[config.mk]
export PLATFORM = ihp-sg13g2
export DESIGN_NAME = wb_arbiter_flat
export DESIGN_NICKNAME = d
export VERILOG_FILES = /design/src/rtl/wb_arb_pkg.sv /design/src/rtl/wb_arbiter_if.sv /design/src/rtl/wb_arb_watchdog.sv /design/src/rtl/wb_arbiter.sv /design/src/flat_wrapper.sv
export SDC_FILE = /design/constraint.sdc
export NUM_CORES = 1
export LEC_CHECK = 0
export BUFFER_PORTS_ARGS = -buffer_cell sg13g2_buf_2
export CELL_PAD_IN_SITES_DETAIL_PLACEMENT = 1
export CELL_PAD_IN_SITES_GLOBAL_PLACEMENT = 1
export CORE_ASPECT_RATIO = 1.75
export CORE_MARGIN = 24
export CORE_UTILIZATION = 23
export DETAILED_ROUTE_END_ITERATION = 12
export PLACE_DENSITY = 0.95
export SETUP_SLACK_MARGIN = 0.1
export SLEW_MARGIN = 5
export SYNTH_ARGS = -nofsm -noshare
export SYNTH_HDL_FRONTEND = slang
export SYNTH_HIERARCHICAL = 1
export SYNTH_SLANG_ARGS = --single-unit
[constraint.sdc]
create_clock -name clk_i -period 3 [get_ports clk_i]
set_input_delay 0.15 -clock clk_i [delete_from_list [all_inputs] [get_ports clk_i]]
set_output_delay 0.15 -clock clk_i [all_outputs]
set_load 0.02 [all_outputs]
[src/rtl/wb_arb_pkg.sv]
// Shared types for the two-master Wishbone arbiter: FSM states, master indices
// and the state-to-grant decode used for the debug grant vector.
package wb_arb_pkg;

  typedef enum logic [1:0] {
    IDLE  = 2'd0,
    GNT0  = 2'd1,
    GNT1  = 2'd2,
    ABORT = 2'd3
  } arb_state_t;

  localparam int M0_IDX = 0;
  localparam int M1_IDX = 1;

  function automatic logic [1:0] grant_of(arb_state_t st);
    logic [1:0] g;
    g = 2'b00;
    if (st == GNT0) g = 2'b01;
    if (st == GNT1) g = 2'b10;
    return g;
  endfunction

endpackage

[src/rtl/wb_arbiter_if.sv]
// One Wishbone B4 classic link; the arbiter uses slave views toward its masters
// and a master view toward the downstream interconnect.
interface wb_arbiter_if #(
  parameter int ADDR_WIDTH = 32,
  parameter int DATA_WIDTH = 32
);
  // cyc frames a bus cycle, stb marks a beat inside it; a beat completes in the
  // cycle where the responder raises ack (or err) while stb is high.
  logic [ADDR_WIDTH-1:0]   adr;
  logic [DATA_WIDTH-1:0]   dat_w;
  logic [DATA_WIDTH-1:0]   dat_r;
  logic [DATA_WIDTH/8-1:0] sel;
  logic                    we;
  logic                    stb;
  logic                    cyc;
  logic                    ack;
  logic                    err;

  modport master (output adr, dat_w, sel, we, stb, cyc, input dat_r, ack, err);
  modport slave  (input adr, dat_w, sel, we, stb, cyc, output dat_r, ack, err);

endinterface

[src/rtl/wb_arb_watchdog.sv]
// Stall watchdog: counts beat cycles without ACK and flags the last allowed one.
module wb_arb_watchdog #(
  parameter int TIMEOUT_CYCLES = 1024
) (
  input  logic clk_i,
  input  logic rst_i,
  input  logic clr,
  input  logic stb,
  input  logic ack,
  output logic expire
);

  localparam int CW = (TIMEOUT_CYCLES > 0) ? $clog2(TIMEOUT_CYCLES + 1) : 1;
  localparam logic [CW-1:0] LAST = CW'((TIMEOUT_CYCLES > 0) ? TIMEOUT_CYCLES - 1 : 0);

  logic [CW-1:0] r_cnt;

  always_ff @(posedge clk_i or posedge rst_i) begin
    if (rst_i) begin
      r_cnt <= '0;
    end else if (clr || ack || (TIMEOUT_CYCLES == 0)) begin
      r_cnt <= '0;
    end else if (stb) begin
      r_cnt <= r_cnt + 1'b1;
    end
  end

  // An ACK in the expiry cycle completes the beat normally instead.
  assign expire = (TIMEOUT_CYCLES != 0) && stb && !ack && (r_cnt == LAST);

endmodule

[src/rtl/wb_arbiter.sv]
// Two-master round-robin Wishbone arbiter with per-cycle grant, downstream mux
// and a watchdog that terminates stalled beats with ERR.
module wb_arbiter
  import wb_arb_pkg::*;
#(
  parameter int ADDR_WIDTH     = 32,
  parameter int DATA_WIDTH     = 32,
  parameter int TIMEOUT_CYCLES = 1024
) (
  input  logic              clk_i,
  input  logic              rst_i,
  wb_arbiter_if.slave       m0,
  wb_arbiter_if.slave       m1,
  wb_arbiter_if.master      s,
  output logic [1:0]        grant_o,
  output arb_state_t        state_o
);

  arb_state_t r_state, w_state_nxt;
  logic       r_last, w_last_nxt;
  logic       w_gnt_stb;
  logic       w_wd_clr;
  logic       w_expire;

  logic [ADDR_WIDTH-1:0]   w_adr;
  logic [DATA_WIDTH-1:0]   w_dat_w;
  logic [DATA_WIDTH/8-1:0] w_sel;
  logic                    w_we;
  logic                    w_stb;
  logic                    w_cyc;

  always_ff @(posedge clk_i or posedge rst_i) begin
    if (rst_i) begin
      r_state <= IDLE;
      r_last  <= 1'(M1_IDX);
    end else begin
      r_state <= w_state_nxt;
      r_last  <= w_last_nxt;
    end
  end

  assign w_gnt_stb = ((r_state == GNT0) && m0.cyc && m0.stb) ||
                     ((r_state == GNT1) && m1.cyc && m1.stb);
  assign w_wd_clr  = (r_state != GNT0) && (r_state != GNT1);

  wb_arb_watchdog #(
    .TIMEOUT_CYCLES(TIMEOUT_CYCLES)
  ) u_watchdog (
    .clk_i  (clk_i),
    .rst_i  (rst_i),
    .clr    (w_wd_clr),
    .stb    (w_gnt_stb),
    .ack    (s.ack),
    .expire (w_expire)
  );

  always_comb begin
    w_state_nxt = r_state;
    w_last_nxt  = r_last;
    case (r_state)
      IDLE: begin
        if (m0.cyc && m1.cyc) begin
          w_state_nxt = (r_last == 1'(M0_IDX)) ? GNT1 : GNT0;
        end else if (m0.cyc) begin
          w_state_nxt = GNT0;
        end else if (m1.cyc) begin
          w_state_nxt = GNT1;
        end
      end
      GNT0: begin
        if (!m0.cyc) begin
          w_state_nxt = IDLE;
          w_last_nxt  = 1'(M0_IDX);
        end else if (w_expire) begin
          w_state_nxt = ABORT;
          w_last_nxt  = 1'(M0_IDX);
        end
      end
      GNT1: begin
        if (!m1.cyc) begin
          w_state_nxt = IDLE;
          w_last_nxt  = 1'(M1_IDX);
        end else if (w_expire) begin
          w_state_nxt = ABORT;
          w_last_nxt  = 1'(M1_IDX);
        end
      end
      ABORT: begin
        // r_last already names the aborted master; wait for it to drop CYC.
        if (!((r_last == 1'(M1_IDX)) ? m1.cyc : m0.cyc)) begin
          w_state_nxt = IDLE;
        end
      end
      default: w_state_nxt = IDLE;
    endcase
  end

  always_comb begin
    w_adr   = '0;
    w_dat_w = '0;
    w_sel   = '0;
    w_we    = 1'b0;
    w_stb   = 1'b0;
    w_cyc   = 1'b0;
    case (r_state)
      GNT0: begin
        w_adr   = m0.adr;
        w_dat_w = m0.dat_w;
        w_sel   = m0.sel;
        w_we    = m0.we;
        w_stb   = m0.stb;
        w_cyc   = m0.cyc;
      end
      GNT1: begin
        w_adr   = m1.adr;
        w_dat_w = m1.dat_w;
        w_sel   = m1.sel;
        w_we    = m1.we;
        w_stb   = m1.stb;
        w_cyc   = m1.cyc;
      end
      default: ;
    endcase
  end

  assign s.adr   = w_adr;
  assign s.dat_w = w_dat_w;
  assign s.sel   = w_sel;
  assign s.we    = w_we;
  assign s.stb   = w_stb;
  assign s.cyc   = w_cyc;

  assign m0.dat_r = (r_state == GNT0) ? s.dat_r : '0;
  assign m0.ack   = (r_state == GNT0) && s.ack && m0.stb;
  assign m0.err   = (r_state == GNT0) && w_expire;
  assign m1.dat_r = (r_state == GNT1) ? s.dat_r : '0;
  assign m1.ack   = (r_state == GNT1) && s.ack && m1.stb;
  assign m1.err   = (r_state == GNT1) && w_expire;

  assign grant_o = grant_of(r_state);
  assign state_o = r_state;

endmodule

[src/flat_wrapper.sv]
// flat-port wrapper written by rule: the top's interface ports become plain ports
module wb_arbiter_flat import wb_arb_pkg::*;
#(
  parameter int ADDR_WIDTH     = 32,
  parameter int DATA_WIDTH     = 32,
  parameter int TIMEOUT_CYCLES = 1024
)
  (clk_i, rst_i, grant_o, state_o, m0_adr, m0_dat_w, m0_sel, m0_we, m0_stb, m0_cyc, m0_dat_r, m0_ack, m0_err, m1_adr, m1_dat_w, m1_sel, m1_we, m1_stb, m1_cyc, m1_dat_r, m1_ack, m1_err, s_adr, s_dat_w, s_sel, s_we, s_stb, s_cyc, s_dat_r, s_ack, s_err);
  wb_arbiter_if #(.ADDR_WIDTH(ADDR_WIDTH), .DATA_WIDTH(DATA_WIDTH)) m0_i ();
  wb_arbiter_if #(.ADDR_WIDTH(ADDR_WIDTH), .DATA_WIDTH(DATA_WIDTH)) m1_i ();
  wb_arbiter_if #(.ADDR_WIDTH(ADDR_WIDTH), .DATA_WIDTH(DATA_WIDTH)) s_i ();
  input  logic clk_i;
  input  logic rst_i;
  output logic [1:0] grant_o;
  output arb_state_t state_o;
  input wire logic [$bits(m0_i.adr)-1:0] m0_adr;
  input wire logic [$bits(m0_i.dat_w)-1:0] m0_dat_w;
  input wire logic [$bits(m0_i.sel)-1:0] m0_sel;
  input wire logic [$bits(m0_i.we)-1:0] m0_we;
  input wire logic [$bits(m0_i.stb)-1:0] m0_stb;
  input wire logic [$bits(m0_i.cyc)-1:0] m0_cyc;
  output wire logic [$bits(m0_i.dat_r)-1:0] m0_dat_r;
  output wire logic [$bits(m0_i.ack)-1:0] m0_ack;
  output wire logic [$bits(m0_i.err)-1:0] m0_err;
  input wire logic [$bits(m1_i.adr)-1:0] m1_adr;
  input wire logic [$bits(m1_i.dat_w)-1:0] m1_dat_w;
  input wire logic [$bits(m1_i.sel)-1:0] m1_sel;
  input wire logic [$bits(m1_i.we)-1:0] m1_we;
  input wire logic [$bits(m1_i.stb)-1:0] m1_stb;
  input wire logic [$bits(m1_i.cyc)-1:0] m1_cyc;
  output wire logic [$bits(m1_i.dat_r)-1:0] m1_dat_r;
  output wire logic [$bits(m1_i.ack)-1:0] m1_ack;
  output wire logic [$bits(m1_i.err)-1:0] m1_err;
  output wire logic [$bits(s_i.adr)-1:0] s_adr;
  output wire logic [$bits(s_i.dat_w)-1:0] s_dat_w;
  output wire logic [$bits(s_i.sel)-1:0] s_sel;
  output wire logic [$bits(s_i.we)-1:0] s_we;
  output wire logic [$bits(s_i.stb)-1:0] s_stb;
  output wire logic [$bits(s_i.cyc)-1:0] s_cyc;
  input wire logic [$bits(s_i.dat_r)-1:0] s_dat_r;
  input wire logic [$bits(s_i.ack)-1:0] s_ack;
  input wire logic [$bits(s_i.err)-1:0] s_err;
  assign m0_i.adr = m0_adr;
  assign m0_i.dat_w = m0_dat_w;
  assign m0_i.sel = m0_sel;
  assign m0_i.we = m0_we;
  assign m0_i.stb = m0_stb;
  assign m0_i.cyc = m0_cyc;
  assign m0_dat_r = m0_i.dat_r;
  assign m0_ack = m0_i.ack;
  assign m0_err = m0_i.err;
  assign m1_i.adr = m1_adr;
  assign m1_i.dat_w = m1_dat_w;
  assign m1_i.sel = m1_sel;
  assign m1_i.we = m1_we;
  assign m1_i.stb = m1_stb;
  assign m1_i.cyc = m1_cyc;
  assign m1_dat_r = m1_i.dat_r;
  assign m1_ack = m1_i.ack;
  assign m1_err = m1_i.err;
  assign s_adr = s_i.adr;
  assign s_dat_w = s_i.dat_w;
  assign s_sel = s_i.sel;
  assign s_we = s_i.we;
  assign s_stb = s_i.stb;
  assign s_cyc = s_i.cyc;
  assign s_i.dat_r = s_dat_r;
  assign s_i.ack = s_ack;
  assign s_i.err = s_err;
  wb_arbiter #(.ADDR_WIDTH(ADDR_WIDTH), .DATA_WIDTH(DATA_WIDTH), .TIMEOUT_CYCLES(TIMEOUT_CYCLES)) u_core (.clk_i(clk_i), .rst_i(rst_i), .m0(m0_i), .m1(m1_i), .s(s_i), .grant_o(grant_o), .state_o(state_o));
endmodule
==> results of run 1 <==
## cells by family (layout without fill, tap and decap cells)
| logic type | count (synthesis) | in the layout |
|---|---|---|
| xor gates and xnor gates | 4 | 4 |
| and+or+nand+nor | 120 | 120 |
| DFF | 14 | 14 |
| muxes | 6 | 6 |
| AOI/OAI and AO/OA | 81 | 81 |
| buffers and inverters | 105 | 437 |
## state kept, by name, indices dropped and copies added (netlist names)
| name | cells |
|---|---|
| u_core/state_o | 2 |
| u_core/r_last | 1 |
| u_core/u_watchdog/r_cnt | 11 |
## critical path: cells and delay by family, from the launching register on
| kind | cells | cell delay, ns |
|---|---|---|
| buffers and inverters | 2 | 0.20 |
| and+or+nand+nor | 5 | 1.33 |
| DFF | 1 | 0.21 |
| AOI/OAI and AO/OA | 1 | 0.21 |
## layout make-up
class                      instances  area share [%]
clock buffer                       3            1.09
inverter                          77            6.47
multi-input combinational        211            32.9
sequential                        14            10.6
timing repair buffer             357            49.0
## per-layer routing
layer / global-route usage [%] / vias up / wire length [um]
Metal5: 0 / - / 0
Metal4: 0 / 0 / 452
Metal3: 13.9 / 63 / 9750
Metal2: 23.6 / 1546 / 12000
Metal1: - / 1764 / -
## layout by cell type (no fill, tap or decap), drive strengths merged, types with 2 or more instances in the layout
master / instances
xnor2: 2
a21oi: 3
nand4: 4
and2: 70
buf: 360
o21ai: 7
mux2: 6
nand2b: 4
nand3b: 2
dfrbpq: 14
nor2b: 3
xor2: 2
nor2: 12
inv: 77
nand3: 7
nor3: 2
and3: 2
a22oi: 71
nor4: 3
nand2: 8
## where the power goes
| group | total, mW | switching, mW | internal, mW |
|---|---|---|---|
| Sequential | 0.288 | 0.0126 | 0.276 |
| Combinational | 1.49 | 0.920 | 0.571 |
| Clock | 0.116 | 0.0413 | 0.0738 |
## through the flow
step	setup slack [ns]	std cells
after global placement	0.920	659
after CTS	0.794	662
after global routing	0.630	662
after detailed placement	0.885	659
after floorplan	1.18	330
final	0.762	662
## final timing paths
check	depth (start not counted)	slack, ns	to	startpoint
min reg2reg	2	0.35	u_core/u_watchdog/r_cnt[6]	u_core/u_watchdog/r_cnt[6]
max	8	0.76	m0_err	u_core/state_o[0]
max in group asynchronous	3	2.41	u_core/u_watchdog/r_cnt[6]	rst_i
max reg2reg	9	0.86	u_core/state_o[1]	u_core/state_o[0]
min in group asynchronous	2	0.30	u_core/state_o[1]	rst_i
min	3	0.23	u_core/state_o[1]	m0_cyc
==> impl_metrics.json, run 1 <==
{
  "grt_start_max_net_pins": 9,
  "chipHeight_um": 217,
  "nFillCells": 1375,
  "rsz0062_at_grt": "no",
  "wirelength_mm": 22.2,
  "cts_tree": "done",
  "vdd_drop_max_mv": 2.96,
  "cts-buffers-inserted": 3,
  "clk_latency_ns": 0.13,
  "p_total_mw": 1.90,
  "maxCapViolCount": 0,
  "vias_per_cell": 5.10,
  "worstSetupPathType": "reg2out",
  "ant_nets": 0,
  "syn_to_final_growth_pct": 72.4,
  "period_minus_slack_ns": 2.24,
  "start_util_pct": 23.4,
  "cp_max_fo": 7,
  "multi_input_area_mm2": 0.00213,
  "wl_per_cell_um": 33.5,
  "clock-skew-final_ns": 0.00146,
  "gr-total-overflow": 0,
  "cp-end-kind": "primary output",
  "synthSimpleGateAreaFrac_pct": 29.2,
  "start_kind": "register",
  "row_count": 44,
  "yosysMostFrequentCell": "inv_1",
  "synthCells": 330,
  "ys_ff_latch": 14,
  "drv_fanout": 0,
  "crit_arrival_ns": 2.09,
  "synth_comb_area_leader": "simple AND/OR/NAND/NOR gates",
  "hold_viol_final": 0,
  "synth-xor-area-share_pct": 1.55,
  "setup_tns_ns": 0,
  "yosysTopAreaCell": "a22oi_1",
  "post_cts_resized": 0,
  "final_core_util_pct": 40.3,
  "yosys_warnings": 5,
  "fmax_mhz": 447,
  "first_global_vias": 3302,
  "h-tree-depth": 1,
  "dp_hpwl_mm": 20.5,
  "drv_slew": 0,
  "seqCellArea_um2": 686,
  "min_path_type": "in2reg",
  "hold_buffers": 0,
  "tightest_slew_ns": 0.544,
  "yosysSeqAreaShare_pct": 18.3,
  "synthesis.nets": 508,
  "cts.sinks": 14,
  "io_pins": 321,
  "cpMaxStageDelayCell": "nor4_1",
  "vias": 3373,
  "cts_root_buf": "buf_8",
  "synth_compound_area_share_pct": 22.9,
  "port_buffers": 319,
  "diodes": 0,
  "clk_path_buf_depth": 2,
  "fin_hold_ws_ns": 0.235,
  "status": "complete, no violations",
  "slew_headroom_pct": 78.3,
  "layout-drive-gt1-share_pct": 49.1,
  "drc": 0,
  "ys_top_cells_by_count": "77 x inv_1, 71 x a22oi_1, 70 x and2_1",
  "gp_congestion": 0.675,
  "core_area_mm2": 0.0160,
  "avgSynthCellArea_um2": 11.4,
  "max_stage_delay_ns": 0.43,
  "die_area_mm2": 0.0314,
  "die_w_um": 145,
  "setup_violations": 0,
  "track_usage_pct": 9.09,
  "drt-pass1-iter-count": 4,
  "worstPathRequired_ns": 2.85,
  "final_area_mm2": 0.00647,
  "nWellTaps": 0,
  "leakage_nw": 552,
  "synth.area.mux_share_pct": 2.90,
  "place_area_mm2": 0.00640,
  "postCtsSetupRepairBufs": 0,
  "drt_iter0_drc": 194,
  "yosysUniqueCellTypes": 28,
  "synthesis.area_mm2": 0.00376,
  "antenna_found_initial": 0,
  "path_clk_slew_ns": 0.03,
  "ys.flop_type": "dfrbpq_1",
  "synth_top_area_share_pct": 20.5,
  "fin_nets": 842,
  "synthTopCellsByArea": "a22oi_1 21%, dfrbpq_1 18%, and2_1 17%, inv_1 11%, buf_8 8.8%",
  "grt_pass1_wl_mm": 30.2,
  "finalCritPeriodShare_pct": 74.6,
  "critical_path.cell_chain": "inv_1 > nand2_1 > o21ai_1 > nand4_1 > or3_2 > nor4_1 > and2_1 > buf_2",
  "power.density_mw_per_mm2": 293
}
Note: power is estimated with default switching activity, not from simulation.
==> run 2: changes to the inputs <==
- CORE_UTILIZATION: 23 -> 21
- PLACE_DENSITY: 0.95 -> 0.92
- clock period: 3 -> 2.17 ns (I/O delays scaled with it)
==> run 2 against run 1 <==
Net effect:
- worst setup slack lost 0.42 ns
- critical path depth did not move
- die area rose by 6.8%
- worst hold slack worse by 0.047 ns
- clock power grew 38%
- design area about the same
- wire length about the same
- register-to-register slack got worse by 0.47 ns
- combinational power up 38%
- first-iteration DRC count is 4.6% higher
- critical endpoint is now m1_err
- largest power group unchanged
==> impl_metrics.json, run 2 (synthesis results as in run 1) <==
{
  "status": "complete, no violations",
  "rsz0062_at_grt": "no",
  "start_util_pct": 21.4,
  "h-tree-depth": 1,
  "use_metal2_pct": 22.2,
  "wl_per_cell_um": 33.6,
  "final_area_mm2": 0.00648,
  "gp_congestion": 0.676,
  "die_w_um": 149,
  "use_metal4_pct": 0,
  "syn_to_final_growth_pct": 72.4,
  "final_common_cell": "buf_2",
  "largest_reg_flops": 11,
  "vdd_drop_max_mv": 5.28,
  "ant_nets": 0,
  "leakage_nw": 650,
  "grt_pass1_wl_mm": 29.9,
  "dp_slack_ns": 0.214,
  "grt_most_used_layer": "Metal2",
  "first_global_vias": 3386,
  "drt-pass1-iter-count": 4,
  "core_area_mm2": 0.0175,
  "antenna_found_initial": 0,
  "wirelength_mm": 22.2,
  "chipHeight_um": 225,
  "hold_viol_final": 0,
  "drc": 0,
  "nWellTaps": 0,
  "dp_hpwl_mm": 20.4,
  "io_pins": 321,
  "period_minus_slack_ns": 1.82,
  "drv_fanout": 0,
  "cts-buffers-inserted": 3,
  "p_total_mw": 2.62,
  "cts_tree": "done",
  "layout-drive-gt1-share_pct": 49.8,
  "worstSetupPathType": "reg2out",
  "min_path_type": "in2reg",
  "fmax_mhz": 548,
  "port_buffers": 319,
  "track_usage_pct": 8.42,
  "setup_tns_ns": 0,
  "cts.sinks": 14,
  "row_count": 46,
  "postCtsSetupRepairBufs": 0,
  "crit_arrival_ns": 1.72,
  "fin_nets": 840,
  "final_cell_mix": "322 x buf_2, 77 x inv_1, 71 x a22oi_1",
  "cts_root_buf": "buf_8",
  "vias": 3333,
  "maxCapViolCount": 0,
  "setup_violations": 0,
  "clk_path_buf_depth": 2,
  "clock-skew-final_ns": 0.000762,
  "seqCellArea_um2": 686,
  "max_stage_delay_ns": 0.27,
  "die_area_mm2": 0.0335,
  "grt_start_max_net_pins": 9,
  "worstPathRequired_ns": 2.06,
  "vias_per_cell": 5.05,
  "clk_latency_ns": 0.13,
  "grtUsagemetal3_pct": 12.4,
  "path_clk_slew_ns": 0.03,
  "cpMaxStageDelayCell": "nor4_2",
  "drv_slew": 0,
  "setup_slack_ns": 0.345,
  "drt_iter0_drc": 203,
  "nFillCells": 1477,
  "diodes": 0,
  "place_area_mm2": 0.00639,
  "finalCritPeriodShare_pct": 84.1,
  "tightest_slew_ns": 0.323,
  "fin_hold_ws_ns": 0.187,
  "start_kind": "register",
  "critical_path_buf_inv_count": 2,
  "multi_input_area_mm2": 0.00214,
  "largest-register": "u_core/u_watchdog/r_cnt",
  "crit_family": "simple AND/OR/NAND/NOR gates",
  "critical_path.cell_chain": "buf_1 > nand3_1 > o21ai_1 > nand4_1 > or3_2 > nor4_2 > and2_1 > buf_2",
  "cp_max_fo": 8,
  "slew_headroom_pct": 87.1,
  "gr-total-overflow": 0,
  "power.density_mw_per_mm2": 404,
  "cp-end-kind": "primary output"
}
==> run 2: metal layers <==
metal	up-vias	wire length [um]
Metal1	1753	-
Metal2	1517	12100
Metal3	63	9740
Metal4	0	322
Metal5	-	0
==> run 2: metrics by stage <==
step | utilization, % | cells
2_1_floorplan | - | 330
3_3_place_gp | 36.5 | 657
3_5_place_dp | 36.5 | 657
4_1_cts | 36.9 | 660
5_1_grt | 36.9 | 660
6_report | 36.9 | 660
==> run 2: report_power, final <==
part | internal (mW) | switching [mW]
Clock | 0.102 | 0.0577
Combinational | 0.787 | 1.26
Sequential | 0.381 | 0.0237
==> run 2: worst paths after layout <==
| check | from | to | slack, ns | depth (start not counted) |
|---|---|---|---|---|
| max | u_core/state_o[0] | m1_err | 0.35 | 8 |
| min | m0_cyc | u_core/state_o[1] | 0.19 | 3 |
| max reg2reg | u_core/state_o[0] | u_core/state_o[1] | 0.39 | 9 |
| min reg2reg | u_core/u_watchdog/r_cnt[6] | u_core/u_watchdog/r_cnt[6] | 0.35 | 2 |
| max in group asynchronous | rst_i | u_core/u_watchdog/r_cnt[1] | 1.62 | 3 |
| min in group asynchronous | rst_i | u_core/r_last | 0.24 | 2 |
==> run 2: layout make-up <==
type	instances	area share (%)
Clock buffer	3	1.09
Inverter	77	6.47
Multi-Input combinational cell	211	33.0
Sequential cell	14	10.6
Timing Repair Buffer	355	48.8
==> run 2: worst register-to-register path, stage delays in order (launching register included) <==
cell      delay, ns
dfrbpq_1       0.23
buf_1          0.19
nand3_1        0.10
o21ai_1        0.13
nand4_1        0.20
or3_2          0.22
nor4_2         0.27
mux2_1         0.19
nand3_1        0.08
o21ai_1        0.05
==> run 2: timing repair <==
item / in CTS / in global routing
endpoints found under the setup margin: 0 / 5
hold buffers: 0 / 0
resized for setup: 0 / 1
==> run 3: changes to the inputs <==
- ABC_AREA: unset -> 1
- PLACE_DENSITY: 0.92 -> 0.93
- clock period: 2.17 -> 1.85 ns (I/O delays scaled with it)
==> run 3 against run 2 <==
Net effect:
- wire length up 3.3%
- combinational power increased by 34%
- sequential power grew 19%
- synthesized cell count is 31% higher
- sequential cell count did not move
==> impl_metrics.json, run 3 <==
{
  "drt-pass1-iter-count": 4,
  "start_kind": "register",
  "synth.area.mux_share_pct": 0,
  "critical_path_buf_inv_count": 3,
  "final_cell_mix": "320 x buf_2, 115 x inv_1, 92 x nand2_1",
  "chipHeight_um": 230,
  "pwr-share-clk_pct": 5.5,
  "gr-total-overflow": 0,
  "cts.sinks": 14,
  "ant_nets": 0,
  "power.internal_mw": 1.52,
  "cts_root_buf": "buf_8",
  "diodes": 0,
  "maxCapViolCount": 0,
  "vias_per_cell": 4.62,
  "row_count": 47,
  "ys_ff_latch": 14,
  "core_area_mm2": 0.0184,
  "status": "complete, no violations",
  "die_area_mm2": 0.0349,
  "vias": 3583,
  "synthSimpleGateAreaFrac_pct": 37.5,
  "tightest_slew_ns": 0.241,
  "layout-drive-gt1-share_pct": 43.5,
  "avgSynthCellArea_um2": 9.17,
  "start_util_pct": 21.5,
  "synth-xor-area-share_pct": 0,
  "synth_compound_area_share_pct": 18.5,
  "r2r_end": "u_core/r_last",
  "final_common_cell": "buf_2",
  "die_w_um": 152,
  "crit_arrival_ns": 1.62,
  "path_clk_slew_ns": 0.03,
  "ys_top_cells_by_count": "116 x inv_1, 94 x nand2_1, 76 x nor2_1",
  "pwr-share-seq_pct": 14.0,
  "cp-end-kind": "primary output",
  "fmax_mhz": 584,
  "power.density_mw_per_mm2": 497,
  "vdd_drop_max_mv": 6.81,
  "finalCritPeriodShare_pct": 92.6,
  "cts_tree": "done",
  "drv_fanout": 0,
  "yosysTopAreaCell": "dfrbpq_1",
  "timing.rr.start": "u_core/state_o[0]",
  "gp_congestion": 0.667,
  "crit_path_frequent_cell": "nor2_2",
  "period_minus_slack_ns": 1.71,
  "max_stage_delay_ns": 0.20,
  "rsz0062_at_grt": "yes",
  "p_total_mw": 3.41,
  "ys.flop_type": "dfrbpq_1",
  "yosysSeqAreaShare_pct": 17.3,
  "grt_start_max_net_pins": 9,
  "p_sw_share_pct": 55.5,
  "hold_viol_final": 0,
  "io_pins": 321,
  "slew_headroom_pct": 90.4,
  "worstPathRequired_ns": 1.76,
  "r2r_cells": 15,
  "wl_per_cell_um": 29.5,
  "synth_top_area_share_pct": 17.3,
  "yosys_warnings": 5,
  "setup_tns_ns": 0,
  "nWellTaps": 0,
  "syn_to_final_growth_pct": 73.4,
  "cts-buffers-inserted": 3,
  "yosysUniqueCellTypes": 19,
  "clk_latency_ns": 0.13,
  "worstSetupPathType": "reg2out",
  "setup_violations": 0,
  "critical_path.cell_chain": "inv_4 > nand3_1 > o21ai_1 > nand3_1 > nor2_2 > nand3_1 > nor2_2 > nand2_2 > nor2_2 > inv_2 > nor2_2 > buf_2",
  "fin_nets": 955,
  "hold_buffers": 0,
  "grt_pass1_wl_mm": 31.2,
  "power_frac_comb_pct": 80.4,
  "synthesis.area_mm2": 0.00396,
  "synthesis.nets": 610,
  "dp_hpwl_mm": 21.1,
  "port_buffers": 319,
  "clock-skew-final_ns": 0.000948,
  "crit_family": "simple AND/OR/NAND/NOR gates",
  "drt_iter0_drc": 165,
  "synthTopCellsByArea": "dfrbpq_1 17%, nand2_1 17%, o21ai_1 17%, inv_1 16%, nor2_1 14%",
  "cpMaxStageDelayCell": "dfrbpq_2",
  "p_switching_mw": 1.89,
  "leakage_nw": 657,
  "track_usage_pct": 8.48,
  "synth_comb_area_leader": "simple AND/OR/NAND/NOR gates",
  "largest-register": "u_core/u_watchdog/r_cnt",
  "h-tree-depth": 1,
  "min_path_type": "in2async",
  "cp_max_fo": 3,
  "drv_slew": 0,
  "drc": 0,
  "first_global_vias": 3601,
  "antenna_found_initial": 0,
  "wirelength_mm": 22.9,
  "largest_reg_flops": 11,
  "final_core_util_pct": 37.3,
  "reg2reg_setup_slack_ns": 0.16,
  "yosysMostFrequentCell": "inv_1",
  "synthCells": 432,
  "clk_path_buf_depth": 2
}
==> run 3: changes by cell type in the layout (fill, tap and decap cells not counted), sizes merged, moves of 6 or more <==
cell,previous run,this run
o21ai,7,74
nor2,12,80
buf,358,367
nand2,8,95
a22oi,71,0
and2,70,0
mux2,6,0
inv,77,118
==> run 3: cells by family (layout without fill, tap and decap cells) <==
kind of cell,count (synthesis),count (layout)
buffers and inverters,142,485
flip-flops,14,14
AND/OR/NAND/NOR,196,196
AO/OA/AOI/OAI,80,80
==> run 3: stage by stage <==
| step | hold WS [ns] | cell area (um2) | worst slack (ns) | instances |
|---|---|---|---|---|
| floorplan | 0.231 | 3960 | 0.141 | 432 |
| global placement | 0.282 | 6720 | 0.213 | 765 |
| detailed placement | 0.292 | 6720 | 0.128 | 765 |
| CTS | 0.210 | 6800 | 0.125 | 769 |
| global route | 0.224 | 6870 | 0.000673 | 775 |
| finish | 0.220 | 6870 | 0.137 | 775 |
==> run 3: routing by layer <==
metal / routed length [um] / track usage [%] / part of all wire (%)
Metal2: 11200 / 20.3 / 49
Metal3: 11200 / 14.3 / 49
Metal4: 488 / 0.106 / 2.1
Metal5: 0 / 0 / 0
==> run 3: worst max-delay path by stage <==
stage	from	endpoint	slack, ns	depth (start not counted)
floorplan	u_core/state_o[0]	u_core/state_o[0]	0.14	15
global placement	u_core/state_o[0]	u_core/r_last	0.21	14
detailed placement	u_core/state_o[0]	u_core/r_last	0.13	14
CTS	u_core/state_o[0]	m1_err	0.13	12
global route	u_core/state_o[0]	m1_err	0.0007	12
finish	u_core/state_o[0]	m1_err	0.14	12
==> run 3: final cells by class <==
class	instances	area, um2
Multi-Input combinational cell	276	2230
Clock buffer	3	70.8
Sequential cell	14	688
Timing Repair Buffer	364	3230
Fill cell	1640	11600
Inverter	118	651
==> run 3: power by group through the flow <==
stage	logic [mW]	registers [mW]	clock network (mW)
floorplan	1.67	0.495	0
global placement	2.72	0.481	0
detailed placement	2.75	0.481	0
CTS	2.76	0.477	0.192
global route	2.99	0.481	0.203
finish	2.75	0.480	0.188
==> run 3: what timing repair did <==
item | 4_1_cts | 5_1_grt
setup buffers | 1 | 6
pin swaps | 1 | 6
endpoints found under the setup margin | 3 | 11
resized for setup | 0 | 7
